[config.mk]
export PLATFORM = ihp-sg13g2
export DESIGN_NAME = vec_mem_seq
export DESIGN_NICKNAME = d
export VERILOG_FILES = /design/src/rtl/vec_mem_seq.sv
export SDC_FILE = /design/constraint.sdc
export NUM_CORES = 1
export LEC_CHECK = 0
export BUFFER_PORTS_ARGS = -buffer_cell sg13g2_buf_2
export CORE_AREA = 17 17 139 154
export CTS_CLUSTER_DIAMETER = 30
export DETAILED_ROUTE_END_ITERATION = 8
export DIE_AREA = 0 0 156 171
export GPL_TIMING_DRIVEN = 0
export PLACE_DENSITY = 0.95
export SYNTH_ARGS = -nofsm -noshare
export SYNTH_HDL_FRONTEND = slang
export SYNTH_SLANG_ARGS = --single-unit
[constraint.sdc]
create_clock -name Clk1 -period 5 [get_ports Clk1]
set_input_delay 0.75 -clock Clk1 [delete_from_list [all_inputs] [get_ports Clk1]]
set_output_delay 0.75 -clock Clk1 [all_outputs]
set_load 0.05 [all_outputs]
[src/rtl/vec_mem_seq.sv]
`default_nettype none
// ============================================================================
// Module      : vec_mem_seq
// Description : Strided vector load/store sequencer (0-4 x 16-bit elements)
//               between the CVP14 datapath and a single-port static RAM.
// Revision    : 1.0 - initial release
// ============================================================================
module vec_mem_seq #(
    parameter int RD_LAT = 1
) (
    input  logic        Clk1,
    input  logic        Reset,
    input  logic        req_valid,
    output logic        req_ready,
    input  logic        req_wr,
    input  logic [15:0] req_base,
    input  logic [15:0] req_stride,
    input  logic [2:0]  req_cnt,
    input  logic [15:0] wdata,
    input  logic        wdata_valid,
    output logic        wdata_ready,
    output logic [15:0] rdata,
    output logic        rdata_valid,
    output logic [1:0]  rdata_idx,
    output logic        done,
    output logic [15:0] Addr,
    output logic        RD,
    output logic        WR,
    output logic [15:0] DataOut,
    input  logic [15:0] DataIn
);

    typedef enum logic [2:0] {
        S_IDLE     = 3'd0,
        S_RD_ISSUE = 3'd1,
        S_RD_WAIT  = 3'd2,
        S_WDAT     = 3'd3,
        S_WR_ISSUE = 3'd4,
        S_DONE     = 3'd5
    } state_t;

    localparam logic [2:0] c_lat_last = 3'(RD_LAT - 1);
    localparam logic [2:0] c_lat      = 3'(RD_LAT);

    state_t      r_state;
    state_t      w_state_nxt;
    logic [2:0]  r_cnt;
    logic [2:0]  r_wcnt;
    logic [1:0]  r_idx;
    logic [15:0] r_a;
    logic [15:0] r_stride;
    logic [15:0] r_addr;
    logic [15:0] r_dataout;
    logic [15:0] r_rdata;
    logic [1:0]  r_rdata_idx;
    logic        r_rd;
    logic        r_wr;
    logic        r_rdata_valid;

    logic [2:0]  w_cnt_in;
    logic [15:0] w_a_inc;
    logic        w_accept;
    logic        w_last;
    logic        w_capture;
    logic        w_wr_go;
    logic        w_advance;

    assign w_cnt_in = (req_cnt > 3'd4) ? 3'd4 : req_cnt;
    assign w_a_inc  = r_a + r_stride;
    assign w_accept = (r_state == S_IDLE) && req_valid;
    assign w_last   = ({1'b0, r_idx} == (r_cnt - 3'd1));

    always_ff @(posedge Clk1 or negedge Reset) begin
        if (!Reset) begin
            r_state <= S_IDLE;
        end else begin
            r_state <= w_state_nxt;
        end
    end

    // The last load element gets one extra RD_WAIT cycle so its rdata_valid
    // precedes the done pulse instead of coinciding with it.
    always_comb begin
        w_state_nxt = r_state;
        w_capture   = 1'b0;
        w_wr_go     = 1'b0;
        w_advance   = 1'b0;
        case (r_state)
            S_IDLE: begin
                if (req_valid) begin
                    if (w_cnt_in == 3'd0) begin
                        w_state_nxt = S_DONE;
                    end else if (req_wr) begin
                        w_state_nxt = S_WDAT;
                    end else begin
                        w_state_nxt = S_RD_ISSUE;
                    end
                end
            end
            S_RD_ISSUE: w_state_nxt = S_RD_WAIT;
            S_RD_WAIT: begin
                if (r_wcnt == c_lat_last) begin
                    w_capture = 1'b1;
                    if (!w_last) begin
                        w_advance   = 1'b1;
                        w_state_nxt = S_RD_ISSUE;
                    end
                end else if (r_wcnt == c_lat) begin
                    w_state_nxt = S_DONE;
                end
            end
            S_WDAT: begin
                if (wdata_valid) begin
                    w_wr_go     = 1'b1;
                    w_state_nxt = S_WR_ISSUE;
                end
            end
            S_WR_ISSUE: begin
                if (w_last) begin
                    w_state_nxt = S_DONE;
                end else begin
                    w_advance   = 1'b1;
                    w_state_nxt = S_WDAT;
                end
            end
            S_DONE:  w_state_nxt = S_IDLE;
            default: w_state_nxt = S_IDLE;
        endcase
    end

    always_ff @(posedge Clk1 or negedge Reset) begin
        if (!Reset) begin
            r_cnt         <= 3'd0;
            r_wcnt        <= 3'd0;
            r_idx         <= 2'd0;
            r_a           <= 16'd0;
            r_stride      <= 16'd0;
            r_addr        <= 16'd0;
            r_dataout     <= 16'd0;
            r_rdata       <= 16'd0;
            r_rdata_idx   <= 2'd0;
            r_rd          <= 1'b0;
            r_wr          <= 1'b0;
            r_rdata_valid <= 1'b0;
        end else begin
            r_rd          <= (w_state_nxt == S_RD_ISSUE);
            r_wr          <= w_wr_go;
            r_rdata_valid <= w_capture;

            if (w_accept) begin
                r_cnt    <= w_cnt_in;
                r_stride <= req_stride;
                r_a      <= req_base;
                r_idx    <= 2'd0;
            end else if (w_advance) begin
                r_a   <= w_a_inc;
                r_idx <= r_idx + 2'd1;
            end

            // Addr only moves when a strobe is about to be issued.
            if (w_state_nxt == S_RD_ISSUE) begin
                r_addr <= w_accept ? req_base : w_a_inc;
            end else if (w_wr_go) begin
                r_addr <= r_a;
            end

            if (w_wr_go) begin
                r_dataout <= wdata;
            end

            if (r_state == S_RD_ISSUE) begin
                r_wcnt <= 3'd0;
            end else if (r_state == S_RD_WAIT) begin
                r_wcnt <= r_wcnt + 3'd1;
            end

            if (w_capture) begin
                r_rdata     <= DataIn;
                r_rdata_idx <= r_idx;
            end
        end
    end

    assign req_ready   = (r_state == S_IDLE);
    assign wdata_ready = (r_state == S_WDAT);
    assign done        = (r_state == S_DONE);
    assign rdata       = r_rdata;
    assign rdata_valid = r_rdata_valid;
    assign rdata_idx   = r_rdata_idx;
    assign Addr        = r_addr;
    assign RD          = r_rd;
    assign WR          = r_wr;
    assign DataOut     = r_dataout;

endmodule
`default_nettype wire

==> out/metrics.cfg, run 1 <==
[run_status]
status=finished with violations
violations=max-fanout violations

[synthesis]
synth_cell_type_count=36
synth_area_sq_um=9590
synth.area.top_cells=dfrbpq_1 49%, mux2_1 11%, o21ai_1 5.4%
yosys_warnings=1
synthFlopType=dfrbpq_1
yosysMostFrequentCell=dfrbpq_1
yosys.area.top_type=dfrbpq_1
yosysSeqAreaShare_pct=49.0
synth_cells=549
synth_top_area_share_pct=49.0
syn-num-nets=621
syn_avg_cell_area_sq_um=17.5
synth_top_cells_by_count=96 x dfrbpq_1, 57 x mux2_1, 57 x o21ai_1
synth_seq_cells=96

[layout]
drive_gt1_share_pct=22.6
nNetsFinal=809
multi_input_area_sq_um=4260
register_area_sq_um=4700
diodes=0
fin_util_pct=71.2
fillCellCount=688
area_delta_synth_final_pct=19.3
final_area_sq_um=11400

[worst_setup_path]
slowest_delay_ns=0.22
crit_path_cell_trace=nand2b_1, or4_1, buf_1, inv_2, buf_1, o21ai_1, nand4_1, nand2_1, nor3_1, buf_2, buf_1, buf_1, buf_1, nor3_1, a221oi_1
criticalPathCategory=reg2reg
cp-end-kind=flip-flop
critPathSlowestCell=dfrbpq_1
cp.required_ns=5.19
crit_path_frequent_cell=buf_1
cp-start-kind=flip-flop
arrival_ns=2.60
critPathMaxFanout=8

[placement]
placed_area_sq_um=11000
portBuffers=127
dp_hpwl_mm=17.0
post-place-ws_ns=2.59
globalplace.congestion=0.479

[timing]
setup_violations=0
worst_slack_ns=2.59
slew_headroom_pct=83.6
clock.fmax_mhz=415
worst_pin_slew_ns=0.412
finClkSkew_ns=0.00718
final-hold-violation-count=0
tns_ns=0
rsz0062_at_grt=false
drv_slew=0
drv_fanout=1
fin_crit_sh_pct=48.2
finalCriticalPeriod_ns=2.41

[clocking]
cts.path.max_buffers=2
cts_setup_buffers=0
root_buffer=buf_4
numClockSinks=96
cts_buffers=17
cts-htree-levels=4
cts_resized=0
clk_pin_slew_ns=0.04
clock_latency_ns=0.34
cts_tree=done
ctsHoldBuffers=0

[floorplanning]
rows=35
n_tap_cell=0
initial_core_util_pct=59.7
die_area_sq_um=26700
io_pins=128
die_x_um=156
core_area_sq_um=16100
die_h_um=171

[drt]
drc=0
viasPerCell=6.63
ant_nets=0
vias=4875
wl_per_cell_um=29.8
drt_pass1_iterations=4
drt_wl_total_mm=21.9
drt_iter0_drc=438

[global_routing]
gr-total-overflow=0
grt_pass1_vias=4796
grt_pass1_wl_mm=33.3
track_usage_pct=11.1
antenna_found_initial=0
grt_max_degree=17

[power_and_ir_drop]
intPower_mw=2.69
p_switching_mw=1.62
p_clk_share_pct=9.9
seq_power_share_pct=40.0
p_leak_nw=380
pwr-share-comb_pct=50.1
power_density_nw_per_um2=377
swShare_pct=37.7
ir_drop_mv=4.61
power.total_mw=4.31

[job]
maxCapViolCount=0

[min_path]
hold_class=reg2reg

-- critical path, delay by kind of cell, from the launching register on --
kind	cells	cell delay (ns)
and+or+nand+nor	6	0.68
buffers and inverters	7	1.06
AOI/OAI and AO/OA	2	0.30
DFF	1	0.22
-- layout make-up --
cell class | instances | area share, %
Sequential cell | 96 | 41.1
Multi-Input combinational cell | 386 | 37.2
Timing Repair Buffer | 169 | 12.7
Buffer | 43 | 4.36
Clock buffer | 17 | 3.43
Inverter | 24 | 1.16
-- routing by layer --
layer	GRT usage [%]	wire length, um
Metal2	29.2	11200
Metal3	16.1	9130
Metal4	0.735	1510
Metal5	0	11
-- logic make-up (layout without fill, tap and decap cells) --
| group | count (synthesis) | in the layout | synth area share [%] |
|---|---|---|---|
| AND/OR/NAND/NOR | 179 | 179 | 16.5 |
| AO/OA/AOI/OAI | 120 | 120 | 12.5 |
| flip-flops | 96 | 96 | 49.0 |
| buffers and inverters | 67 | 253 | 6.58 |
| multiplexers | 58 | 58 | 11.0 |
| XOR/XNOR | 29 | 29 | 4.39 |
-- flip-flops by register name, indices dropped and copies added, names as in the netlist --
register and flops:
Addr 16, DataOut 16, RD 1, WR 1
r_a 16, r_cnt 3, r_idx 2, r_state 3
r_stride 16, r_wcnt 3, rdata 16, rdata_idx 2
rdata_valid 1
-- stage by stage --
step / hold WS (ns) / std cells
floorplan: 0.270 / 549
global placement: 0.273 / 676
detailed placement: 0.279 / 718
CTS: 0.291 / 735
global route: 0.310 / 735
finish: 0.291 / 735
-- worst paths after layout --
kind,from,endpoint,slack (ns),cells after the start
worst min-delay path,Addr[2]$_DFFE_PN0P_,Addr[2]$_DFFE_PN0P_,0.29,2
min in group asynchronous,Reset,DataOut[8]$_DFFE_PN0P_,0.93,3
worst min register to register,Addr[2]$_DFFE_PN0P_,Addr[2]$_DFFE_PN0P_,0.29,2
worst max register to register,r_state[1]$_DFF_PN0_,Addr[8]$_DFFE_PN0P_,2.59,15
worst max-delay path,r_state[1]$_DFF_PN0_,Addr[8]$_DFFE_PN0P_,2.59,15
max in group asynchronous,Reset,DataOut[7]$_DFFE_PN0P_,3.47,5
-- layout by cell type, fill, tap and decap left out, drive strengths merged --
| cell | count |
|---|---|
| nor2b | 8 |
| and3 | 4 |
| nand2b | 9 |
| xor2 | 4 |
| mux2 | 58 |
| buf | 229 |
| nand3b | 5 |
| or4 | 2 |
| a221oi | 10 |
| nor3 | 19 |
| a21oi | 28 |
| or3 | 5 |
| nand2 | 56 |
| nor2 | 33 |
| nor4 | 4 |
| a22oi | 18 |
| dfrbpq | 96 |
| nand4 | 5 |
| or2 | 6 |
| and2 | 9 |
| a21o | 7 |
| xnor2 | 25 |
| and4 | 2 |
| o21ai | 57 |
| inv | 24 |
| nand3 | 12 |
-- power groups by stage --
| stage | combinational [mW] | clock [mW] | sequential, mW |
|---|---|---|---|
| after floorplan | 1.26 | 0 | 2.03 |
| final | 2.16 | 0.426 | 1.73 |
| after CTS | 2.14 | 0.430 | 1.72 |
| after detailed placement | 2.11 | 0 | 1.73 |
| after global placement | 1.99 | 0 | 1.71 |
| after global routing | 2.33 | 0.457 | 1.75 |
(Power assumes the default switching activity.)
==> run 2: changes to the inputs <==
--- a/config.mk
+++ b/config.mk
@@ -6,12 +6,12 @@
 export NUM_CORES = 1
 export LEC_CHECK = 0
 export BUFFER_PORTS_ARGS = -buffer_cell sg13g2_buf_2
-export CORE_AREA = 17 17 139 154
+export CORE_AREA = 17 17 144 160
 export CTS_CLUSTER_DIAMETER = 30
 export DETAILED_ROUTE_END_ITERATION = 8
-export DIE_AREA = 0 0 156 171
+export DIE_AREA = 0 0 161 177
 export GPL_TIMING_DRIVEN = 0
-export PLACE_DENSITY = 0.95
+export PLACE_DENSITY = 0.91
 export SYNTH_ARGS = -nofsm -noshare
 export SYNTH_HDL_FRONTEND = slang
 export SYNTH_SLANG_ARGS = --single-unit
==> constraint.sdc (replaced) <==
create_clock -name Clk1 -period 2.37 [get_ports Clk1]
set_input_delay 0.3555 -clock Clk1 [delete_from_list [all_inputs] [get_ports Clk1]]
set_output_delay 0.3555 -clock Clk1 [all_outputs]
set_load 0.05 [all_outputs]
==> run 2 against run 1 <==
Die area grew 6.8%. The run still ends with max-fanout violations unresolved. Hold slack got worse by 0.071 ns. Non-clock buffer count shrank 1. Global-route usage is 0.59 points lower. Routed wire length shrank 0.12%. Sequential power increased by 110%. First-iteration DRC count fell by 4.3%.
==> out/metrics.cfg, run 2 (synthesized netlist as in run 1, its figures left out) <==
[run_status]
status=finished with violations
violations=max-fanout violations

[clocking]
clock_latency_ns=0.29  ; -0.05 ns
cts-htree-levels=4  ; unchanged
clk_pin_slew_ns=0.03  ; about the same
cts.path.max_buffers=2  ; unchanged
cts_tree=done
ctsHoldBuffers=0  ; unchanged
cts_buffers=17  ; unchanged
numClockSinks=96  ; unchanged
root_buffer=buf_8

[worst_setup_path]
criticalPathCategory=reg2reg
cp.required_ns=2.53  ; -2.66 ns
arrival_ns=2.32  ; -0.28 ns
critPathMaxFanout=8  ; unchanged
cp-start-kind=flip-flop
cp-end-kind=flip-flop

[layout]
nNetsFinal=808  ; -0.12%
register_area_sq_um=4700  ; unchanged
final_common_cell=buf_2
stdcell_count=734  ; -0.14%
fillCellCount=790  ; +15%
area_delta_synth_final_pct=23.0
layout_common_cells=130 x buf_2, 96 x dfrbpq_1, 68 x buf_1
diodes=0  ; unchanged
drive_gt1_share_pct=23.2  ; +0.58 points
multi_input_area_sq_um=4260  ; about the same
fin_util_pct=66.6  ; -4.6 points

[timing]
tns_ns=0  ; unchanged
worst_pin_slew_ns=0.456  ; +0.0447 ns
rsz0062_at_grt=false
finClkSkew_ns=0.00386  ; -0.00332 ns
whs_ns=0.220  ; -0.0707 ns
slew_headroom_pct=81.8  ; -1.8 points
fin_crit_sh_pct=91.2  ; +43 points
clock.fmax_mhz=462  ; +11%
final-hold-violation-count=0  ; unchanged
finalCriticalPeriod_ns=2.16  ; -0.246 ns
setup_violations=0  ; unchanged
drv_slew=0  ; unchanged
drv_fanout=1  ; unchanged

[drt]
drc=0  ; unchanged
wl_per_cell_um=29.8  ; about the same
viasPerCell=6.55  ; -1.2%
vias=4810  ; -1.3%
drt_wl_total_mm=21.8  ; -0.12%
drt_iter0_drc=419  ; -4.3%
ant_nets=0  ; unchanged
drt_pass1_iterations=4  ; unchanged

[global_routing]
track_usage_pct=10.5  ; -0.59 points
grt_max_degree=17  ; unchanged
gr-total-overflow=0  ; unchanged
grt_pass1_vias=4698  ; -2.0%
antenna_found_initial=0  ; unchanged
grt_pass1_wl_mm=33.8  ; +1.5%

[floorplanning]
core_area_sq_um=17700  ; +10%
io_pins=128  ; unchanged
initial_core_util_pct=54.1  ; -5.6 points
n_tap_cell=0  ; unchanged
die_x_um=161  ; +3.2%
die_area_sq_um=28500  ; +6.8%
die_h_um=177  ; +3.5%
rows=37  ; +5.7%

[job]
maxCapViolCount=0  ; unchanged

[power_and_ir_drop]
p_leak_nw=472  ; +24%
power.total_mw=9.69  ; +120%
power_density_nw_per_um2=821  ; +120%
ir_drop_mv=14.4  ; +210%

[placement]
globalplace.congestion=0.496  ; +3.5%
dp.cells=718  ; unchanged
portBuffers=127  ; unchanged
dp_hpwl_mm=17.3  ; +2.1%

[min_path]
hold_class=in2reg

[run 2: cell count changes in the layout (fill, tap and decap cells not counted), sizes merged]
cell and change:
buf -1
[run 2: worst paths after layout]
kind | slack, ns | startpoint | end | cells after the start
setup / recovery | 0.21 | r_state[2]$_DFF_PN0_ | Addr[8]$_DFFE_PN0P_ | 14
hold / removal | 0.22 | req_stride[2] | r_stride[2]$_DFFE_PN0P_ | 3
setup reg to reg | 0.21 | r_state[2]$_DFF_PN0_ | Addr[8]$_DFFE_PN0P_ | 14
hold reg to reg | 0.29 | rdata_idx[0]$_DFFE_PN0P_ | rdata_idx[0]$_DFFE_PN0P_ | 2
max in group asynchronous | 1.27 | Reset | Addr[12]$_DFFE_PN0P_ | 4
min in group asynchronous | 0.44 | Reset | r_a[5]$_DFFE_PN0P_ | 2
[run 2: report_power, final]
group / switching, mW / internal (mW)
Combinational: 2.73 / 1.84
Clock: 0.469 / 1.01
Sequential: 0.312 / 3.33
Total: 3.51 / 6.18
[run 2: final cells by class]
cell class	instances	share of cell area, %
Multi-Input combinational cell	386	36.1
Inverter	24	1.14
Timing Repair Buffer	169	12.4
Buffer	42	4.17
Sequential cell	96	39.9
Clock buffer	17	6.35
[run 2: what timing repair did]
item                                    CTS  global route
endpoints found under the setup margin    0            12
gates resized for setup                   0             4
setup buffers                             0             0
[run 2: per-layer routing]
layer / up-vias / GRT usage, % / routed length (um)
Metal2: 2210 / 28.4 / 11300
Metal3: 240 / 14.8 / 9050
Metal1: 2360 / - / -
Metal5: - / 0 / 0
Metal4: 0 / 0.638 / 1530
[run 2: critical path, cell delays in order (launching register included)]
cell and delay, ns:
dfrbpq_1 0.18, buf_1 0.09, buf_1 0.14, nor2b_1 0.16, nand3_1 0.43, nand2_1 0.12, a221oi_1 0.07, nand2_1 0.06
nor3_1 0.04, buf_2 0.09, buf_1 0.18, buf_1 0.15, buf_2 0.15, nor3_1 0.10, a221oi_1 0.06
[run 2: per-stage QoR]
stage                     setup WS [ns]  area, sq um
final                             0.207        11800
after global routing             0.0120        11800
after CTS                         0.105        11800
after detailed placement          0.129        11000
after global placement            0.483        10700
after floorplan                   0.409         9590
==> run 3: changes to the inputs <==
--- a/config.mk
+++ b/config.mk
@@ -11,7 +11,7 @@
 export DETAILED_ROUTE_END_ITERATION = 8
 export DIE_AREA = 0 0 161 177
 export GPL_TIMING_DRIVEN = 0
-export PLACE_DENSITY = 0.91
+export PLACE_DENSITY = 0.78
 export SYNTH_ARGS = -nofsm -noshare
 export SYNTH_HDL_FRONTEND = slang
 export SYNTH_SLANG_ARGS = --single-unit
==> run 3 against run 2 <==
The flow still finishes with violations (max-fanout violations). Critical path depth rose by 1. Core utilization is 0.12 points higher. Largest cell class unchanged. Critical endpoint unchanged. Total power is 0.39% lower.
==> out/metrics.cfg, run 3 (synthesized netlist as in run 1, its figures left out) <==
[worst_setup_path]
cp-start-kind=flip-flop
crit_path_cell_trace=nand2b_1, or4_1, buf_1, inv_2, buf_2, o21ai_1, nand4_1, nand2_1, nor3_1, buf_2, buf_1, buf_1, buf_2, nor3_1, a221oi_1
critPathSlowestCell=dfrbpq_1
cp.required_ns=2.52  ; about the same
worstSetupPathDepth=15  ; +1
reg2regPathDepth=15  ; +1
cp_num_buf_inv=7  ; +1
arrival_ns=2.36  ; +0.04 ns
critPathTopFamily=buffers and inverters
slowest_delay_ns=0.22  ; -0.21 ns
criticalPathCategory=reg2reg
cp-end-kind=flip-flop
critPathMaxFanout=8  ; unchanged

[clocking]
clock_latency_ns=0.29  ; about the same
root_buffer=buf_8
cts_buffers=17  ; unchanged
cts-htree-levels=4  ; unchanged
cts_tree=done
cts.path.max_buffers=2  ; unchanged
clk_pin_slew_ns=0.03  ; about the same
numClockSinks=96  ; unchanged

[timing]
tns_ns=0  ; unchanged
final-hold-violation-count=0  ; unchanged
worst_pin_slew_ns=0.330  ; -0.126 ns
fin_crit_sh_pct=93.2  ; +1.9 points
setup_violations=0  ; unchanged
drv_slew=0  ; unchanged
rsz0062_at_grt=false
slew_headroom_pct=86.8  ; +5.0 points
finalCriticalPeriod_ns=2.21  ; +0.0461 ns
drv_fanout=1  ; unchanged
clock.fmax_mhz=453  ; -2.1%
worst_slack_ns=0.161  ; -0.0461 ns
finClkSkew_ns=0.00244  ; -0.00143 ns

[run_status]
status=finished with violations
violations=max-fanout violations

[layout]
final_common_cell=buf_2
diodes=0  ; unchanged
drive_gt1_share_pct=23.1  ; -0.094 points
area_delta_synth_final_pct=23.2
stdcell_count=737  ; +0.41%
fillCellCount=850  ; +7.6%
nNetsFinal=811  ; +0.37%
layout_common_cells=130 x buf_2, 96 x dfrbpq_1, 71 x buf_1

[floorplanning]
n_tap_cell=0  ; unchanged
rows=37  ; unchanged
io_pins=128  ; unchanged
core_area_sq_um=17700  ; unchanged
initial_core_util_pct=54.1  ; unchanged
die_x_um=161  ; unchanged
die_h_um=177  ; unchanged
die_area_sq_um=28500  ; unchanged

[min_path]
whs_path_depth=3  ; unchanged
hold_class=in2reg

[global_routing]
grt_pass1_vias=4797  ; +2.1%
antenna_found_initial=0  ; unchanged
grt_max_degree=17  ; unchanged
grt_pass1_wl_mm=33.0  ; -2.4%
track_usage_pct=10.2  ; -0.29 points
gr-total-overflow=0  ; unchanged

[drt]
drt_wl_total_mm=21.5  ; -1.5%
viasPerCell=6.42  ; -2.1%
drc=0  ; unchanged
wl_per_cell_um=29.2  ; -1.9%
drt_pass1_iterations=5  ; +1
vias=4728  ; -1.7%
ant_nets=0  ; unchanged
drt_iter0_drc=387  ; -7.6%

[job]
maxCapViolCount=0  ; unchanged

[placement]
portBuffers=127  ; unchanged
globalplace.congestion=0.488  ; -1.8%
dp.cells=719  ; +0.14%
dp_hpwl_mm=16.8  ; -2.7%
post-place-ws_ns=0.0811  ; -0.0476 ns

[power_and_ir_drop]
ir_drop_mv=15.5  ; +7.1%
power_density_nw_per_um2=817  ; -0.58%
p_leak_nw=456  ; -3.4%

[run 3: changes by cell type in the layout (fill, tap and decap cells not counted)]
cell,previous run,this run
buf_1,68,71
[run 3: final timing paths]
| path | endpoint | slack, ns | startpoint |
|---|---|---|---|
| min in group asynchronous | r_stride[14]$_DFFE_PN0P_ | 0.48 | Reset |
| hold reg to reg | Addr[0]$_DFFE_PN0P_ | 0.28 | Addr[0]$_DFFE_PN0P_ |
| max in group asynchronous | r_stride[3]$_DFFE_PN0P_ | 1.30 | Reset |
| setup / recovery | Addr[8]$_DFFE_PN0P_ | 0.16 | r_state[1]$_DFF_PN0_ |
| hold / removal | r_stride[7]$_DFFE_PN0P_ | 0.22 | req_stride[7] |
| setup reg to reg | Addr[8]$_DFFE_PN0P_ | 0.16 | r_state[1]$_DFF_PN0_ |
[run 3: power by group]
part	switching, mW	total [mW]	internal, mW
sequential	0.299	3.63	3.33
clock	0.471	1.48	1.01
combinational	2.70	4.55	1.84
[run 3: area by class of cell]
type / instances / area [sq um] / share of cell area (%)
Multi-Input combinational cell: 386 / 4260 / 36.0
Clock buffer: 17 / 749 / 6.34
Inverter: 24 / 134 / 1.14
Sequential cell: 96 / 4700 / 39.8
Buffer: 42 / 492 / 4.16
Timing Repair Buffer: 172 / 1480 / 12.5
[run 3: routing by layer]
layer / global-route usage (%) / vias up / wire length, um / share of wire (%)
Metal5: 0 / - / 18 / 0.084
Metal4: 0.255 / 2 / 901 / 4.2
Metal3: 16.0 / 160 / 9430 / 44
Metal2: 25.8 / 2205 / 11200 / 52
Metal1: - / 2361 / - / -
[run 3: tightest hold or removal path: stages]
cell and delay, ns:
buf_2 0.06, nand2_1 0.03, o21ai_1 0.04
[run 3: stage by stage]
| stage | hold WS [ns] | utilization (%) | total power, mW | area, sq um |
|---|---|---|---|---|
| finish | 0.222 | 66.7 | 9.65 | 11800 |
| global route | 0.208 | 66.7 | 10.2 | 11800 |
| CTS | 0.209 | 66.6 | 9.63 | 11800 |
| detailed placement | 0.281 | 62.4 | 8.11 | 11100 |
| global placement | 0.276 | 60.6 | 7.86 | 10700 |
| floorplan | 0.270 | - | 6.92 | 9590 |
[run 3: what timing repair did]
action / CTS / global route
setup buffers: 0 / 2
resized for setup: 0 / 4
hold buffers: 0 / 0
setup endpoints to repair: 0 / 11
